File: src/rtl/bsram_pkg.sv
// Shared block-RAM geometry and reader state encoding, common to the reader and the memory writer.
package bsram_pkg;

    localparam int DATA_W = 18;
    localparam int ADDR_W = 7;

    typedef enum logic [1:0] {
        IDLE  = 2'd0,
        RUN   = 2'd1,
        DRAIN = 2'd2
    } rd_state_t;

endpackage

File: src/rtl/sync_fifo_small.sv
// Small register FIFO: push lands at the clock edge, head is visible from registered state next cycle.
// Pushes while full are dropped and flagged by assertion; pops while empty are ignored.
module sync_fifo_small #(
    parameter int WIDTH = 18,
    parameter int DEPTH = 4,
    localparam int PW = $clog2(DEPTH),
    localparam int CW = $clog2(DEPTH + 1)
) (
    input  logic             clk,
    input  logic             reset,
    input  logic             push_i,
    input  logic [WIDTH-1:0] push_dat_i,
    input  logic             pop_i,
    output logic [WIDTH-1:0] head_dat_o,
    output logic [CW-1:0]    count_o,
    output logic             empty_o,
    output logic             full_o
);

    logic [WIDTH-1:0] mem_q [DEPTH];
    logic [PW-1:0]    wr_ptr_q, rd_ptr_q;
    logic [CW-1:0]    cnt_q;
    logic             do_push, do_pop;

    function automatic logic [PW-1:0] next_ptr(input logic [PW-1:0] p);
        return (p == PW'(DEPTH - 1)) ? '0 : p + PW'(1);
    endfunction

    assign empty_o    = (cnt_q == '0);
    assign full_o     = (cnt_q == CW'(DEPTH));
    assign count_o    = cnt_q;
    assign head_dat_o = mem_q[rd_ptr_q];
    assign do_push    = push_i & ~full_o;
    assign do_pop     = pop_i & ~empty_o;

    always_ff @(posedge clk or posedge reset) begin
        if (reset) begin
            for (int i = 0; i < DEPTH; i++) mem_q[i] <= '0;
            wr_ptr_q <= '0;
            rd_ptr_q <= '0;
            cnt_q    <= '0;
        end else begin
            if (do_push) begin
                mem_q[wr_ptr_q] <= push_dat_i;
                wr_ptr_q        <= next_ptr(wr_ptr_q);
            end
            if (do_pop) rd_ptr_q <= next_ptr(rd_ptr_q);
            if (do_push && !do_pop)      cnt_q <= cnt_q + CW'(1);
            else if (do_pop && !do_push) cnt_q <= cnt_q - CW'(1);
        end
    end

    overflow_chk: assert property (@(posedge clk) disable iff (reset) !(push_i && full_o));

endmodule

File: src/rtl/bsram_stream_reader.sv
// Streams len words from a pipelined BSRAM starting at base_adr; first word 4 cycles after start.
// Reads are credit-limited so issued-but-unpopped words never exceed FIFO_D; m_ready low stalls issue.
module bsram_stream_reader
    import bsram_pkg::*;
#(
    parameter int DATA_W = bsram_pkg::DATA_W,
    parameter int ADDR_W = bsram_pkg::ADDR_W,
    parameter int RD_LAT = 2,
    parameter int FIFO_D = 4
) (
    input  logic              clk,
    input  logic              reset,
    input  logic              start,
    input  logic [ADDR_W-1:0] base_adr,
    input  logic [ADDR_W:0]   len,
    output logic              busy,
    output logic              done,
    output logic              mem_ce,
    output logic              mem_oce,
    output logic              mem_wre,
    output logic [ADDR_W-1:0] mem_adr,
    input  logic [DATA_W-1:0] mem_dout,
    output logic [DATA_W-1:0] m_data,
    output logic              m_valid,
    input  logic              m_ready,
    output logic              m_last
);

    localparam int CW = $clog2(FIFO_D + 1);

    rd_state_t         state_q, state_d;
    logic [ADDR_W-1:0] rd_adr_q, rd_adr_d, mem_adr_q, mem_adr_d;
    logic [ADDR_W:0]   issue_cnt_q, issue_cnt_d, out_cnt_q, out_cnt_d;
    logic [CW-1:0]     inflight_q, inflight_d, fifo_cnt;
    logic [RD_LAT-1:0] flag_q;
    logic              mem_ce_q, busy_q, busy_d, done_q, done_d;
    logic              issue, push, pop, fifo_empty, fifo_full;
    logic [CW:0]       occ;
    logic              credit_ok;

    assign push    = flag_q[RD_LAT-1];
    assign m_valid = ~fifo_empty;
    assign pop     = m_valid & m_ready;
    assign m_last  = m_valid & (out_cnt_q == (ADDR_W+1)'(1));

    // Issue is decided one cycle ahead of mem_ce, so a pop in the deciding cycle already frees its slot.
    assign occ       = (CW+1)'(fifo_cnt) + (CW+1)'(inflight_q) - (CW+1)'(pop);
    assign credit_ok = occ < (CW+1)'(FIFO_D);

    always_comb begin
        state_d     = state_q;
        rd_adr_d    = rd_adr_q;
        mem_adr_d   = mem_adr_q;
        issue_cnt_d = issue_cnt_q;
        out_cnt_d   = out_cnt_q;
        issue       = 1'b0;
        done_d      = 1'b0;
        case (state_q)
            IDLE: begin
                if (start) begin
                    if (len == '0) begin
                        done_d = 1'b1;
                    end else begin
                        issue       = 1'b1;
                        mem_adr_d   = base_adr;
                        rd_adr_d    = base_adr + ADDR_W'(1);
                        issue_cnt_d = len - (ADDR_W+1)'(1);
                        out_cnt_d   = len;
                        state_d     = RUN;
                    end
                end
            end
            RUN: begin
                if (issue_cnt_q == '0) begin
                    state_d = DRAIN;
                end else if (credit_ok) begin
                    issue       = 1'b1;
                    mem_adr_d   = rd_adr_q;
                    rd_adr_d    = rd_adr_q + ADDR_W'(1);
                    issue_cnt_d = issue_cnt_q - (ADDR_W+1)'(1);
                    if (issue_cnt_q == (ADDR_W+1)'(1)) state_d = DRAIN;
                end
            end
            default: ;
        endcase
        if (state_q != IDLE && pop) begin
            out_cnt_d = out_cnt_q - (ADDR_W+1)'(1);
            if (out_cnt_q == (ADDR_W+1)'(1)) begin
                state_d = IDLE;
                done_d  = 1'b1;
            end
        end
        busy_d     = (state_d != IDLE);
        inflight_d = inflight_q + CW'(issue) - CW'(push);
    end

    always_ff @(posedge clk or posedge reset) begin
        if (reset) begin
            state_q     <= IDLE;
            rd_adr_q    <= '0;
            mem_adr_q   <= '0;
            issue_cnt_q <= '0;
            out_cnt_q   <= '0;
            inflight_q  <= '0;
            flag_q      <= '0;
            mem_ce_q    <= 1'b0;
            busy_q      <= 1'b0;
            done_q      <= 1'b0;
        end else begin
            state_q     <= state_d;
            rd_adr_q    <= rd_adr_d;
            mem_adr_q   <= mem_adr_d;
            issue_cnt_q <= issue_cnt_d;
            out_cnt_q   <= out_cnt_d;
            inflight_q  <= inflight_d;
            flag_q      <= RD_LAT'({flag_q, mem_ce_q});
            mem_ce_q    <= issue;
            busy_q      <= busy_d;
            done_q      <= done_d;
        end
    end

    assign busy    = busy_q;
    assign done    = done_q;
    assign mem_ce  = mem_ce_q;
    assign mem_oce = busy_q;
    assign mem_wre = 1'b0;
    assign mem_adr = mem_adr_q;

    sync_fifo_small #(
        .WIDTH (DATA_W),
        .DEPTH (FIFO_D)
    ) u_fifo (
        .clk        (clk),
        .reset      (reset),
        .push_i     (push),
        .push_dat_i (mem_dout),
        .pop_i      (pop),
        .head_dat_o (m_data),
        .count_o    (fifo_cnt),
        .empty_o    (fifo_empty),
        .full_o     (fifo_full)
    );

endmodule

File: config.mk
export PLATFORM = asap7
export DESIGN_NAME = bsram_stream_reader
export DESIGN_NICKNAME = d
export VERILOG_FILES = /design/src/rtl/bsram_pkg.sv /design/src/rtl/sync_fifo_small.sv /design/src/rtl/bsram_stream_reader.sv
export SDC_FILE = /design/constraint.sdc
export NUM_CORES = 1
export LEC_CHECK = 0
export ABC_AREA = 1
export BUFFER_PORTS_ARGS = -buffer_cell BUFx2_ASAP7_75t_R
export CORE_ASPECT_RATIO = 0.6
export CORE_MARGIN = 1
export CORE_UTILIZATION = 50
export CORNER = BC
export CTS_CLUSTER_SIZE = 8
export DETAILED_ROUTE_END_ITERATION = 10
export GPL_TIMING_DRIVEN = 0
export PLACE_DENSITY_LB_ADDON = 0.25
export SLEW_MARGIN = 20
export SYNTH_ARGS = -nofsm -noshare
export SYNTH_HDL_FRONTEND = slang
export SYNTH_HIERARCHICAL = 1
export SYNTH_MINIMUM_KEEP_SIZE = 0
export SYNTH_SLANG_ARGS = --single-unit
export TNS_END_PERCENT = 30
File: constraint.sdc
# times in ps, capacitances in fF
create_clock -name clk -period 270 [get_ports clk]
set_clock_uncertainty 5 [all_clocks]
set_input_delay 54 -clock clk [delete_from_list [all_inputs] [get_ports clk]]
set_output_delay 54 -clock clk [all_outputs]
set_load 0.5 [all_outputs]
# == Yosys cells after proc, flatten, opt, wreduce, memory -nomap -nowiden ==
# Index checks and enable logic that the tools add are counted.
# classes
addsub,13
n_reduce_logical,18
n_mux,47
bitwise,8
eq_ne,11
order_cmp,4
# op_table
op,count
$bwmux 72,1
$mux 8,8
$mux 7,8
$mux 18,3
$bmux 18 s2,1
$demux 18 s2,1
$pmux 7 s2,2
$sub 8x1->8 const B,3
$mux 2,9
$eq 8x1->1 const B,2
$logic_not 8->1,2
$pmux 8 s2,1
$add 7x1->7 const B,2
$reduce_bool 2->1,6
$mux 1,9
$ne 2x2->1 const B,4
$ge 3x3->1 const B,2
$mux 3,2
$not 2->3,2
$reduce_and 5->1,1
$add 2x1->2 const B,2
$add 3x3->4,1
$and 1x1->1,4
$eq 2x2->1 const B,2
other kinds (18),23
# totals
out_inout_bits,32
ff_bits,119
wordCells,118
inputBits,37

# == Longest topological paths before layout ==
# Gate-level depths: netlist of run 1.
# logic_depth
depth_word,11
mapped_depth,14
mapped_depth_nobuf,14

# == Modules after synthesis ==
# Netlist of run 1, hierarchy kept.
# by_module_without_submodules
mod,cells_each,area_per_inst_um2,instances
sync_fifo_small,381,58.539,1
bsram_stream_reader,299,39.337,1

# == Worst setup path after synthesis of run 1 ==
# No wires, ideal clock.
# synth_path
kind,reg-to-reg
startpoint,register u_fifo.cnt_q[2] (netlist: u_fifo/count_o[2])
endpoint,register inflight_q[2]
setup_time_ps,15.0
path_slack_ps,-16.5
stages_incl_launch_ff,15
n_path_buf,0
required_ps,250.0
arrival_ps,266.5
cell_sequence,DFFASRHQNx1 > INVx1 > NOR2x1 > INVx3 > NAND2x2 > NAND2x2 > OAI21x1 > NOR2x1 > OAI21x1 > NAND3x2 > NAND3x1 > AND2x2 > NAND2x1 > AOI21x1 > NOR2x1
# synth_between
elab_chain_cells,10
elab_cells_between_ends,11
# synth_lines
element,line_no,rtl
"start, declared",sync_fifo_small.sv:22,logic [CW-1:0] cnt_q;
"start signal, assigned",sync_fifo_small.sv:48,if (do_push && !do_pop) cnt_q <= cnt_q + CW'(1);
"start signal, assigned",sync_fifo_small.sv:49,else if (do_pop && !do_push) cnt_q <= cnt_q - CW'(1);
$logic_not 3->1,sync_fifo_small.sv:29,assign empty_o = (cnt_q == '0);
via fifo_empty,bsram_stream_reader.sv:37,"logic issue, push, pop, fifo_empty, fifo_full;"
$not 1->1,bsram_stream_reader.sv:42,assign m_valid = ~fifo_empty;
via m_valid,bsram_stream_reader.sv:24,"output logic m_valid,"
$and 1x1->1,bsram_stream_reader.sv:43,assign pop = m_valid & m_ready;
$sub 4x1->4,bsram_stream_reader.sv:47,assign occ = (CW+1)'(fifo_cnt) + (CW+1)'(inflight_q) - (CW+1)'(pop);
$lt 4x3->1,bsram_stream_reader.sv:48,assign credit_ok = occ < (CW+1)'(FIFO_D);
$mux 1,bsram_stream_reader.sv:76,end else if (credit_ok) begin
$mux 1,bsram_stream_reader.sv:74,if (issue_cnt_q == '0) begin
$pmux 1 s2,bsram_stream_reader.sv:58,case (state_q)
$add 3x1->3,bsram_stream_reader.sv:94,inflight_d = inflight_q + CW'(issue) - CW'(push);
$sub 3x1->3,bsram_stream_reader.sv:94,
via inflight_d[2],bsram_stream_reader.sv:34,"logic [CW-1:0] inflight_q, inflight_d, fifo_cnt;"
"end signal, assigned",bsram_stream_reader.sv:115,inflight_q <= inflight_d;
"end, declared",bsram_stream_reader.sv:34,
# The timed path passes the listed nets, and every way through them passes these cells.
# A chain may end at the register's enable or synchronous reset.

# == Final worst setup path of run 1 ==
# layout_path
startpoint,register u_fifo.cnt_q[1] (netlist: u_fifo/count_o[1])
endpoint,register inflight_q[2]
# layout_between
elab_chain_cells,10
elab_cells_between_ends,11
# layout_lines
element,line_no
"parallel branches: the longest is 3 deep, another holds $add 3x3->4",-
$sub 4x1->4 *,bsram_stream_reader.sv:47
$lt 4x3->1 *,bsram_stream_reader.sv:48
$mux 1 *,bsram_stream_reader.sv:76
$mux 1 *,bsram_stream_reader.sv:74
$pmux 1 s2 *,bsram_stream_reader.sv:58
$add 3x1->3 *,bsram_stream_reader.sv:94
$sub 3x1->3 *,bsram_stream_reader.sv:94
via inflight_d[2],bsram_stream_reader.sv:34
# Mark *: on every way through the listed nets, which the timed path passes.

==> run_results.csv, run 1 <==
group,metric,value,unit
outcome,status,"completed",
sta,finalSetupTns,0,ps
clock_network,cts-root-buf,"BUFx4",
clock_network,cts_hold_buf,0,
layout,area_growth,22.25,%
clock_network,path_clk_slew,13,ps
sta,setup_viol,0,
routing,vias,7133,
routing,ant_nets,0,
power,power_density,27220,nW/um^2
power,pwr-share-seq,0.278,
power,sw_frac_of_total,0.3751,
power,combPwrFrac,0.481,
floorplan,die_w,20.05,um
routing,drc_errors,0,
grt,grt_pass1_wl,3.401,mm
synthesis,yosys_warnings,33,
worst_setup_path,slowest_delay,52,ps
worst_setup_path,crit_path_top_delay_cell,"DFFASRHQNx1",
sta,hold_viol,0,
floorplan,initial_core_util,0.5164,
placement,hpwl,1.556,mm
worst_setup_path,worst_ep_required_time,312,ps
synthesis,synthCells,679,
placement,gp_congestion,0.5617,
routing,post_drt_via_cell_ratio,7.133,
grt,grt_overflow,0,
sta,fin_ws,1.015,ps
placement,numPortBuffers,67,
hold_path,min_path_type,"input port to flop",
power,power_leakage,65.03,nW
routing,drt-initial-drc-count,195,
grt,grt.total_usage,0.1048,
sta,worstMarginPinSlew,144.1,ps
clock_network,clock_path_buffers,2,
floorplan,io_pins,69,
worst_setup_path,path_cells,"INVx1, XOR2x2, INVx1, OAI21x1, NOR2x1, OAI21x1, NAND3x2, NAND2x2, BUFx6f, AND4x1, NOR3x1, NOR2x1",
routing,routed_wl,2.153,mm
worst_setup_path,crit_type,"flop to flop",
worst_setup_path,worstPathArrival,311,ps
layout,final_nets,946,
layout,diodes,0,
layout,layout_common_cells,"DFFASRHQNx1, TIEHIx1, NAND2x1",
power,p_clk_frac,0.241,
synthesis,synth_area,97.79,um^2
clock_network,htreeDepth,4,
sta,fmaxAchievable,3718,MHz
grt,grt_pass1_vias,6500,
sta,drv_slew,0,
clock_network,cts_tree,"built",
power,p_switching,1.220,mW
clock_network,cts_buffers,17,
worst_setup_path,startpoint_type,"flop",
sta,post-route-min-period,269.0,ps
floorplan,rows,39,
worst_setup_path,worstPathMaxFanout,6,
floorplan,die_y,12.83,um
sta,rsz0062_at_grt,"true",
layout,drive_above_1_share,0.3210,
grt,grt_max_degree,41,
floorplan,die_area,257.3,um^2
synthesis,synth_area_per_cell,0.1440,um^2
routing,wl_per_cell,2.153,um
clock_network,clock_sinks,119,
sta,final.period_utilization,0.9962,
power,p_int,2.033,mW
placement,place_ws,-19.00,ps
power,vdd_drop_max,8.371,mV
routing,firstDrtPassIters,4,
clock_network,clkLatencyLatePin,63,ps
sta,max_slew_margin,0.5495,
worst_setup_path,end_kind,"flop",
flow_run,drv_cap,0,
floorplan,coreArea,189.4,um^2
-- power groups by stage --
stage	registers, mW	logic, mW	clock network (mW)
after floorplan	0.898	1.11	0
after global placement	0.914	1.34	0
after detailed placement	0.917	1.37	0
after CTS	0.902	1.46	0.789
after global routing	0.914	1.64	0.814
final	0.904	1.57	0.783
-- timing repair --
| item | in CTS | in global routing |
|---|---|---|
| resized for setup | 19 | 23 |
| setup endpoints to repair | 46 | 43 |
| gates cloned | 0 | 2 |
| pin swaps | 9 | 10 |
| setup buffers | 13 | 10 |
-- layout make-up --
type / count / area (um^2)
tie: 120 / 5.249
multi-input combinational: 462 / 46.61
clock inverter: 11 / 1.225
sequential: 119 / 45.11
fill: 958 / 69.81
buffer: 32 / 3.849
inverter: 63 / 2.960
tap: 78 / 2.274
timing repair buffer: 94 / 8.019
clock buffer: 21 / 4.243
-- worst max-delay path, delay by kind of cell (launching register included) --
family / cells / cell delay [ps]
simple gates: 6 / 86
compound gates: 2 / 31
buf+inv: 3 / 45
flops: 1 / 52
xor+xnor: 1 / 31
-- worst paths after layout --
| check | startpoint | cells after the start | endpoint | slack (ps) |
|---|---|---|---|---|
| hold / removal | mem_dout[13] | 2 | u_fifo/mem_q[31] | 4 |
| min in group asynchronous | reset | 2 | u_fifo/mem_q[59] | 6 |
| setup reg to reg | u_fifo/count_o[1] | 12 | inflight_q[2] | 1 |
| max in group asynchronous | reset | 4 | u_fifo/mem_q[3] | 162 |
| setup / recovery | u_fifo/count_o[1] | 12 | inflight_q[2] | 1 |
| hold reg to reg | flag_q[0] | 1 | flag_q[1] | 23 |
-- flip-flops by register name, indices dropped and copies added, names as in the netlist --
signal,cells
state_q,2
flag_q,2
out_cnt_q,8
u_fifo/mem_q,72
u_fifo/count_o,3
u_fifo/rd_ptr_q,2
inflight_q,3
busy,1
issue_cnt_q,8
done,1
u_fifo/wr_ptr_q,2
mem_adr,7
rd_adr_q,7
mem_ce,1
-- stage by stage --
stage / instances / util / hold WS (ps) / power, mW / cell area, um^2
4_1_cts: 988 / 0.6227 / 1.234 / 3.148 / 117.9
6_report: 1000 / 0.6313 / 3.939 / 3.253 / 119.5
5_1_grt: 1000 / 0.6313 / 0.1600 / 3.364 / 119.5
3_5_place_dp: 943 / 0.5855 / 26.43 / 2.284 / 110.9
2_1_floorplan: 796 / - / 25.83 / 2.013 / 103.1
3_3_place_gp: 941 / 0.5820 / 26.34 / 2.259 / 110.2
-- routing by layer --
metal,track usage,vias up,wire (um)
M7,0,-,0
M6,0,0,0
M5,0.02302,0,43
M4,0.03948,60,323
M3,0.1861,541,934
M2,0.2704,3957,852
M1,-,2575,-
(Power assumes the default switching activity.)
==> run 2, diff against run 1 <==
CORE_UTILIZATION = 54   (was 50)
==> run 2 against run 1 <==
Compared with the run above: the flow now finishes with violations (negative setup slack); non-clock buffer count fell by 5; fmax down 2.1%; sequential share of layout area is 0.28 points higher; worst hold slack lost 0.77 ps; cell count is 0.80% lower; setup slack worse by 5.7 ps; final area is 0.73% lower; critical endpoint unchanged; highest routed layer unchanged.
==> run_results.csv, run 2 (synthesis gave the netlist of run 1 again) <==
group,metric,value,unit
outcome,status,"complete, but fails checks",
outcome,violations,"negative setup slack",
worst_setup_path,worst_ep_required_time,311,ps
layout,layout_common_cells,"DFFASRHQNx1, TIEHIx1, NAND2x1",
power,pwr-share-seq,0.280,
floorplan,rows,38,
worst_setup_path,worstPathMaxFanout,7,
layout,drive_above_1_share,0.3155,
clock_network,cts_buffers,17,
worst_setup_path,critPathTopFamily,"simple AND/OR/NAND/NOR gates",
clock_network,cts-root-buf,"BUFx4",
routing,vias,7081,
layout,final_nets,941,
sta,setup_viol,4,
layout,multi_input_area,46.61,um^2
floorplan,coreArea,177.8,um^2
routing,drt-m2-wl,781,um
sta,rsz0062_at_grt,"true",
floorplan,initial_core_util,0.5498,
clock_network,htreeDepth,4,
sta,finalSetupTns,-7.313,ps
layout,n_fill_cell,909,
worst_setup_path,crit_path_top_delay_cell,"DFFASRHQNx1",
worst_setup_path,crit_type,"flop to flop",
worst_setup_path,end_kind,"flop",
sta,hold_viol,0,
layout,reg_top3,"u_fifo/mem_q x72, issue_cnt_q x8, out_cnt_q x8",
grt,grt_pass1_vias,6646,
floorplan,die_area,240.7,um^2
layout,diodes,0,
placement,numPortBuffers,67,
floorplan,die_y,12.42,um
sta,max_slew_margin,0.5485,
sta,fmaxAchievable,3641,MHz
placement,hpwl,1.538,mm
grt,grt_pass1_wl,3.356,mm
layout,regArea,45.11,um^2
power,vdd_drop_max,8.188,mV
routing,post_drt_via_cell_ratio,7.138,
power,p_switching,1.198,mW
power,p_int,2.022,mW
grt,grt_overflow,0,
grt,grt_max_degree,41,
clock_network,clock_sinks,119,
floorplan,die_w,19.37,um
routing,firstDrtPassIters,4,
power,sw_frac_of_total,0.3721,
routing,routed_wl,2.106,mm
routing,topRoutingLayerUsed,"M5",
clock_network,clock_path_buffers,2,
routing,route.m3.wl,940,um
sta,drv_slew,0,
sta,final.period_utilization,1.017,
routing,ant_nets,0,
worst_setup_path,startpoint_type,"flop",
floorplan,io_pins,69,
power,power_leakage,64.39,nW
power,combPwrFrac,0.478,
clock_network,cts_hold_buf,0,
power,power_density,27140,nW/um^2
routing,drt-initial-drc-count,148,
routing,wl_m4,339,um
worst_setup_path,slowest_delay,52,ps
layout,regMostFlops,"u_fifo/mem_q",
sta,fin_ws,-4.637,ps
flow_run,drv_cap,0,
hold_path,min_path_type,"input port to asynchronous set/reset pin",
sta,worstMarginPinSlew,144.5,ps
layout,largest_reg_flops,72,
worst_setup_path,worstPathArrival,316,ps
worst_setup_path,path_buf_inv,3,
grt,grt.total_usage,0.1113,
clock_network,cts_tree,"built",
routing,wl_per_cell,2.123,um
clock_network,path_clk_slew,12,ps
clock_network,clkLatencyLatePin,61,ps
worst_setup_path,path_cells,"INVx1, XOR2x2, INVx1, OAI21x1, NOR2x1, OAI21x1, NAND3x2, NAND2x2, BUFx6f, AND4x1, NOR3x1, NOR2x1",
power,p_clk_frac,0.242,
layout,post-route-util,0.6672,
layout,area_growth,21.35,%
routing,drc_errors,0,
sta,post-route-min-period,274.6,ps
placement,gp_congestion,0.5826,
## run 2: cell types whose count changed in the layout (fill, tap and decap cells not counted), sizes merged
cell | before | now
BUF | 147 | 143
INV | 73 | 72
CKINVDC | 1 | 0
## run 2: timing repair
item | CTS | global route
gates resized for setup | 20 | 12
pin swaps | 10 | 14
setup endpoints to repair | 46 | 45
setup buffers | 16 | 4
## run 2: final cells by class
cell class                 instances  share of cell area
clock buffer                      22             0.03772
clock inverter                     9            0.006266
tie                              120             0.04423
buffer                            32             0.03268
tap                               76             0.01868
multi-input combinational        462              0.3928
inverter                          63             0.02506
timing repair buffer              89             0.06242
sequential                       119              0.3801
## run 2: routing by layer
metal,track usage,vias up
M3,0.2029,604
M7,0,-
M1,-,2562
M4,0.04461,48
M2,0.2792,3867
M6,0,0
M5,0.02522,0
## run 2: final timing paths
check,start,endpoint,slack [ps],depth (start not counted)
min in group clk,mem_dout[5],u_fifo/mem_q[59],5,2
min,reset,u_fifo/mem_q[60],3,2
max reg2reg,u_fifo/count_o[1],inflight_q[2],-5,12
min reg2reg,flag_q[0],flag_q[1],25,1
max,u_fifo/count_o[1],inflight_q[2],-5,12
max in group asynchronous,reset,u_fifo/mem_q[38],159,4
## run 2: per-stage QoR
| stage | hold slack [ps] | worst slack [ps] | power, mW | instance area, um^2 | instances |
|---|---|---|---|---|---|
| after floorplan | 25.83 | 0.5456 | 2.013 | 103.1 | 796 |
| after global placement | 26.37 | -17.77 | 2.257 | 110.2 | 939 |
| after detailed placement | 26.29 | -23.55 | 2.287 | 110.8 | 941 |
| after CTS | 2.908 | -0.6629 | 3.171 | 117.9 | 988 |
| after global routing | 0.7725 | -13.35 | 3.325 | 118.7 | 992 |
| final | 3.165 | -4.637 | 3.220 | 118.7 | 992 |
## run 2: power by group through the flow
stage	logic (mW)	registers [mW]	clock network, mW
2_1_floorplan	1.11	0.898	0
3_3_place_gp	1.34	0.913	0
3_5_place_dp	1.37	0.917	0
4_1_cts	1.48	0.901	0.785
5_1_grt	1.61	0.912	0.807
6_report	1.54	0.902	0.780
==> run 3, diff against run 2 <==
ABC_AREA = unset   (was 1)
==> run 3 against run 2 <==
Compared with the run above: the flow still finishes with violations (negative setup slack); sequential share of layout area is 1.2 points lower; first-iteration DRC count fell by 4.1%; worst hold slack about the same.
==> run_results.csv, run 3 <==
group,metric,value,unit
clock_network,cts_tree,"built",
routing,post_drt_via_cell_ratio,7.344,
layout,final_nets,970,
layout,n_fill_cell,955,
clock_network,clkLatencyLatePin,62,ps
clock_network,cts_buffers,17,
worst_setup_path,crit_top_cell,"BUFx12f",
outcome,violations,"negative setup slack",
routing,firstDrtPassIters,4,
worst_setup_path,crit_path_top_delay_cell,"DFFASRHQNx1",
clock_network,path_clk_slew,11,ps
floorplan,coreArea,180.1,um^2
worst_setup_path,crit_type,"flop to flop",
worst_setup_path,worstPathArrival,313,ps
worst_setup_path,end_kind,"flop",
sta,fmaxAchievable,3675,MHz
worst_setup_path,timing.rr.start,"u_fifo/count_o[1]",
worst_setup_path,worst-path-stages,11,
power,sw_frac_of_total,0.3078,
floorplan,initial_core_util,0.5574,
power,p_switching,0.6693,mW
floorplan,die_area,246.2,um^2
layout,multi_input_area,47.09,um^2
clock_network,clock_sinks,119,
sta,post-route-min-period,272.1,ps
worst_setup_path,path_cells,"INVx2, XNOR2x2, AO31x2, AND5x2, NOR3x1, OA33x2, INVx5, BUFx12f, BUFx12f, OAI21x1, AOI22x1",
clock_network,clock_path_buffers,2,
floorplan,die_y,12.56,um
worst_setup_path,startpoint_type,"flop",
sta,max_slew_margin,0.6824,
grt,grt_pass1_wl,3.422,mm
worst_setup_path,ff2ff_setup_slack,-2,ps
worst_setup_path,critPathCapture,"issue_cnt_q[3]",
worst_setup_path,cp-startpoint,"u_fifo/count_o[1]",
routing,drt-m2-wl,860,um
power,p_int,1.505,mW
synthesis,synth_area,100.4,um^2
routing,route.m3.wl,896,um
layout,regArea,45.11,um^2
placement,numPortBuffers,67,
placement,place_ws,-33.24,ps
worst_setup_path,path_buf_inv,4,
worst_setup_path,worst_ep_required_time,311,ps
grt,grt_max_degree,35,
floorplan,rows,38,
layout,reg_top3,"u_fifo/mem_q x72, issue_cnt_q x8, out_cnt_q x8",
sta,timing.hold.ws,3.128,ps
power,power_density,17760,nW/um^2
sta,setup_viol,4,
power,pwr-share-seq,0.235,
routing,ant_nets,0,
worst_setup_path,critPathTopFamily,"compound AO/OA/AOI/OAI gates",
grt,grt_overflow,0,
sta,worstMarginPinSlew,101.6,ps
outcome,status,"complete, but fails checks",
routing,drc_errors,0,
hold_path,min_path_type,"input port to flop",
worst_setup_path,reg2reg_depth,11,
placement,gp_congestion,0.5637,
sta,finalSetupTns,-3.580,ps
floorplan,io_pins,69,
placement,dp_cells,974,
layout,layout_common_cells,"DFFASRHQNx1, TIEHIx1, NAND2x1",
synthesis,synthCells,710,
layout,diodes,0,
synthesis,synth_area_per_cell,0.1414,um^2
routing,wl_per_cell,2.133,um
layout,fin_cells,1022,
sta,rsz0062_at_grt,"true",
flow_run,drv_cap,0,
grt,grt_pass1_vias,6618,
power,combPwrFrac,0.357,
power,vdd_drop_max,6.515,mV
layout,regMostFlops,"u_fifo/mem_q",
sta,drv_slew,0,
grt,grt.total_usage,0.1095,
layout,largest_reg_flops,72,
worst_setup_path,r2r_end,"issue_cnt_q[3]",
layout,area_growth,21.98,%
placement,hpwl,1.547,mm
power,power_leakage,72.64,nW
routing,vias,7506,
worst_setup_path,worstPathMaxFanout,8,
power,p_clk_frac,0.408,
routing,routed_wl,2.180,mm
floorplan,die_w,19.60,um
worst_setup_path,slowest_delay,51,ps
sta,hold_viol,0,
sta,final.period_utilization,1.008,
synthesis,yosys_warnings,33,
sta,fin_ws,-2.134,ps
routing,drt-initial-drc-count,142,
clock_network,cts-root-buf,"BUFx4",
clock_network,htreeDepth,4,
routing,wl_m4,369,um
layout,drive_above_1_share,0.3742,
run 3: power groups by stage:
| stage | sequential [mW] | combinational (mW) | clock [mW] |
|---|---|---|---|
| final | 0.512 | 0.775 | 0.888 |
| after global routing | 0.513 | 0.810 | 0.918 |
| after CTS | 0.510 | 0.714 | 0.891 |
| after detailed placement | 0.520 | 0.680 | 0 |
| after global placement | 0.521 | 0.670 | 0 |
| after floorplan | 0.517 | 0.500 | 0 |
run 3: routing by layer:
layer	vias up	track usage	share of wire
M7	-	0	0
M6	0	0	0
M5	0	0.02867	0.024
M4	65	0.04256	0.17
M3	649	0.1768	0.41
M2	4069	0.2995	0.39
M1	2723	-	-
run 3: final cells by class:
type                    count  share of cell area
repair buffers             89             0.06181
well taps                  76             0.01810
plain buffers              40             0.04204
clock buffers              30             0.04823
multi-input cells         460              0.3847
tie cells                 120             0.04287
flip-flops and latches    119              0.3685
inverters                  86             0.03251
clock inverters             2            0.001310
run 3: worst min-delay path by stage:
stage,startpoint,end,slack [ps],cells past startpoint
finish,mem_dout[0],u_fifo/mem_q[18],3,2
CTS,mem_dout[2],u_fifo/mem_q[20],3,2
global route,mem_dout[0],u_fifo/mem_q[18],0.9,2
global placement,flag_q[0],flag_q[1],26,1
detailed placement,flag_q[0],flag_q[1],27,1
floorplan,flag_q[0],flag_q[1],26,1
run 3: worst reg2reg max path: cells and delay by family (launching register included):
family                    cells  stage delay (ps)
AOI/OAI and AO/OA             4               84
buffers and inverters         4               53
and+or+nand+nor               2               39
DFF                           1               51
xor gates and xnor gates      1               25
run 3: metrics by stage:
step                total power [mW]  area, um^2  utilization
floorplan                      1.017       105.5            -
detailed placement             1.200       113.7       0.6313
finish                         2.175       122.4       0.6799
global placement               1.191       112.6       0.6255
CTS                            2.116       121.3       0.6738
global route                   2.242       122.4       0.6799
run 3: what timing repair did:
action / 4_1_cts / 5_1_grt
endpoints found under the setup margin: 44 / 40
endpoints found under the hold margin: 15 / 0
cloned: 0 / 2
gates resized for setup: 24 / 18
pin swaps: 4 / 4
setup buffers: 12 / 3
hold buffers: 1 / 0
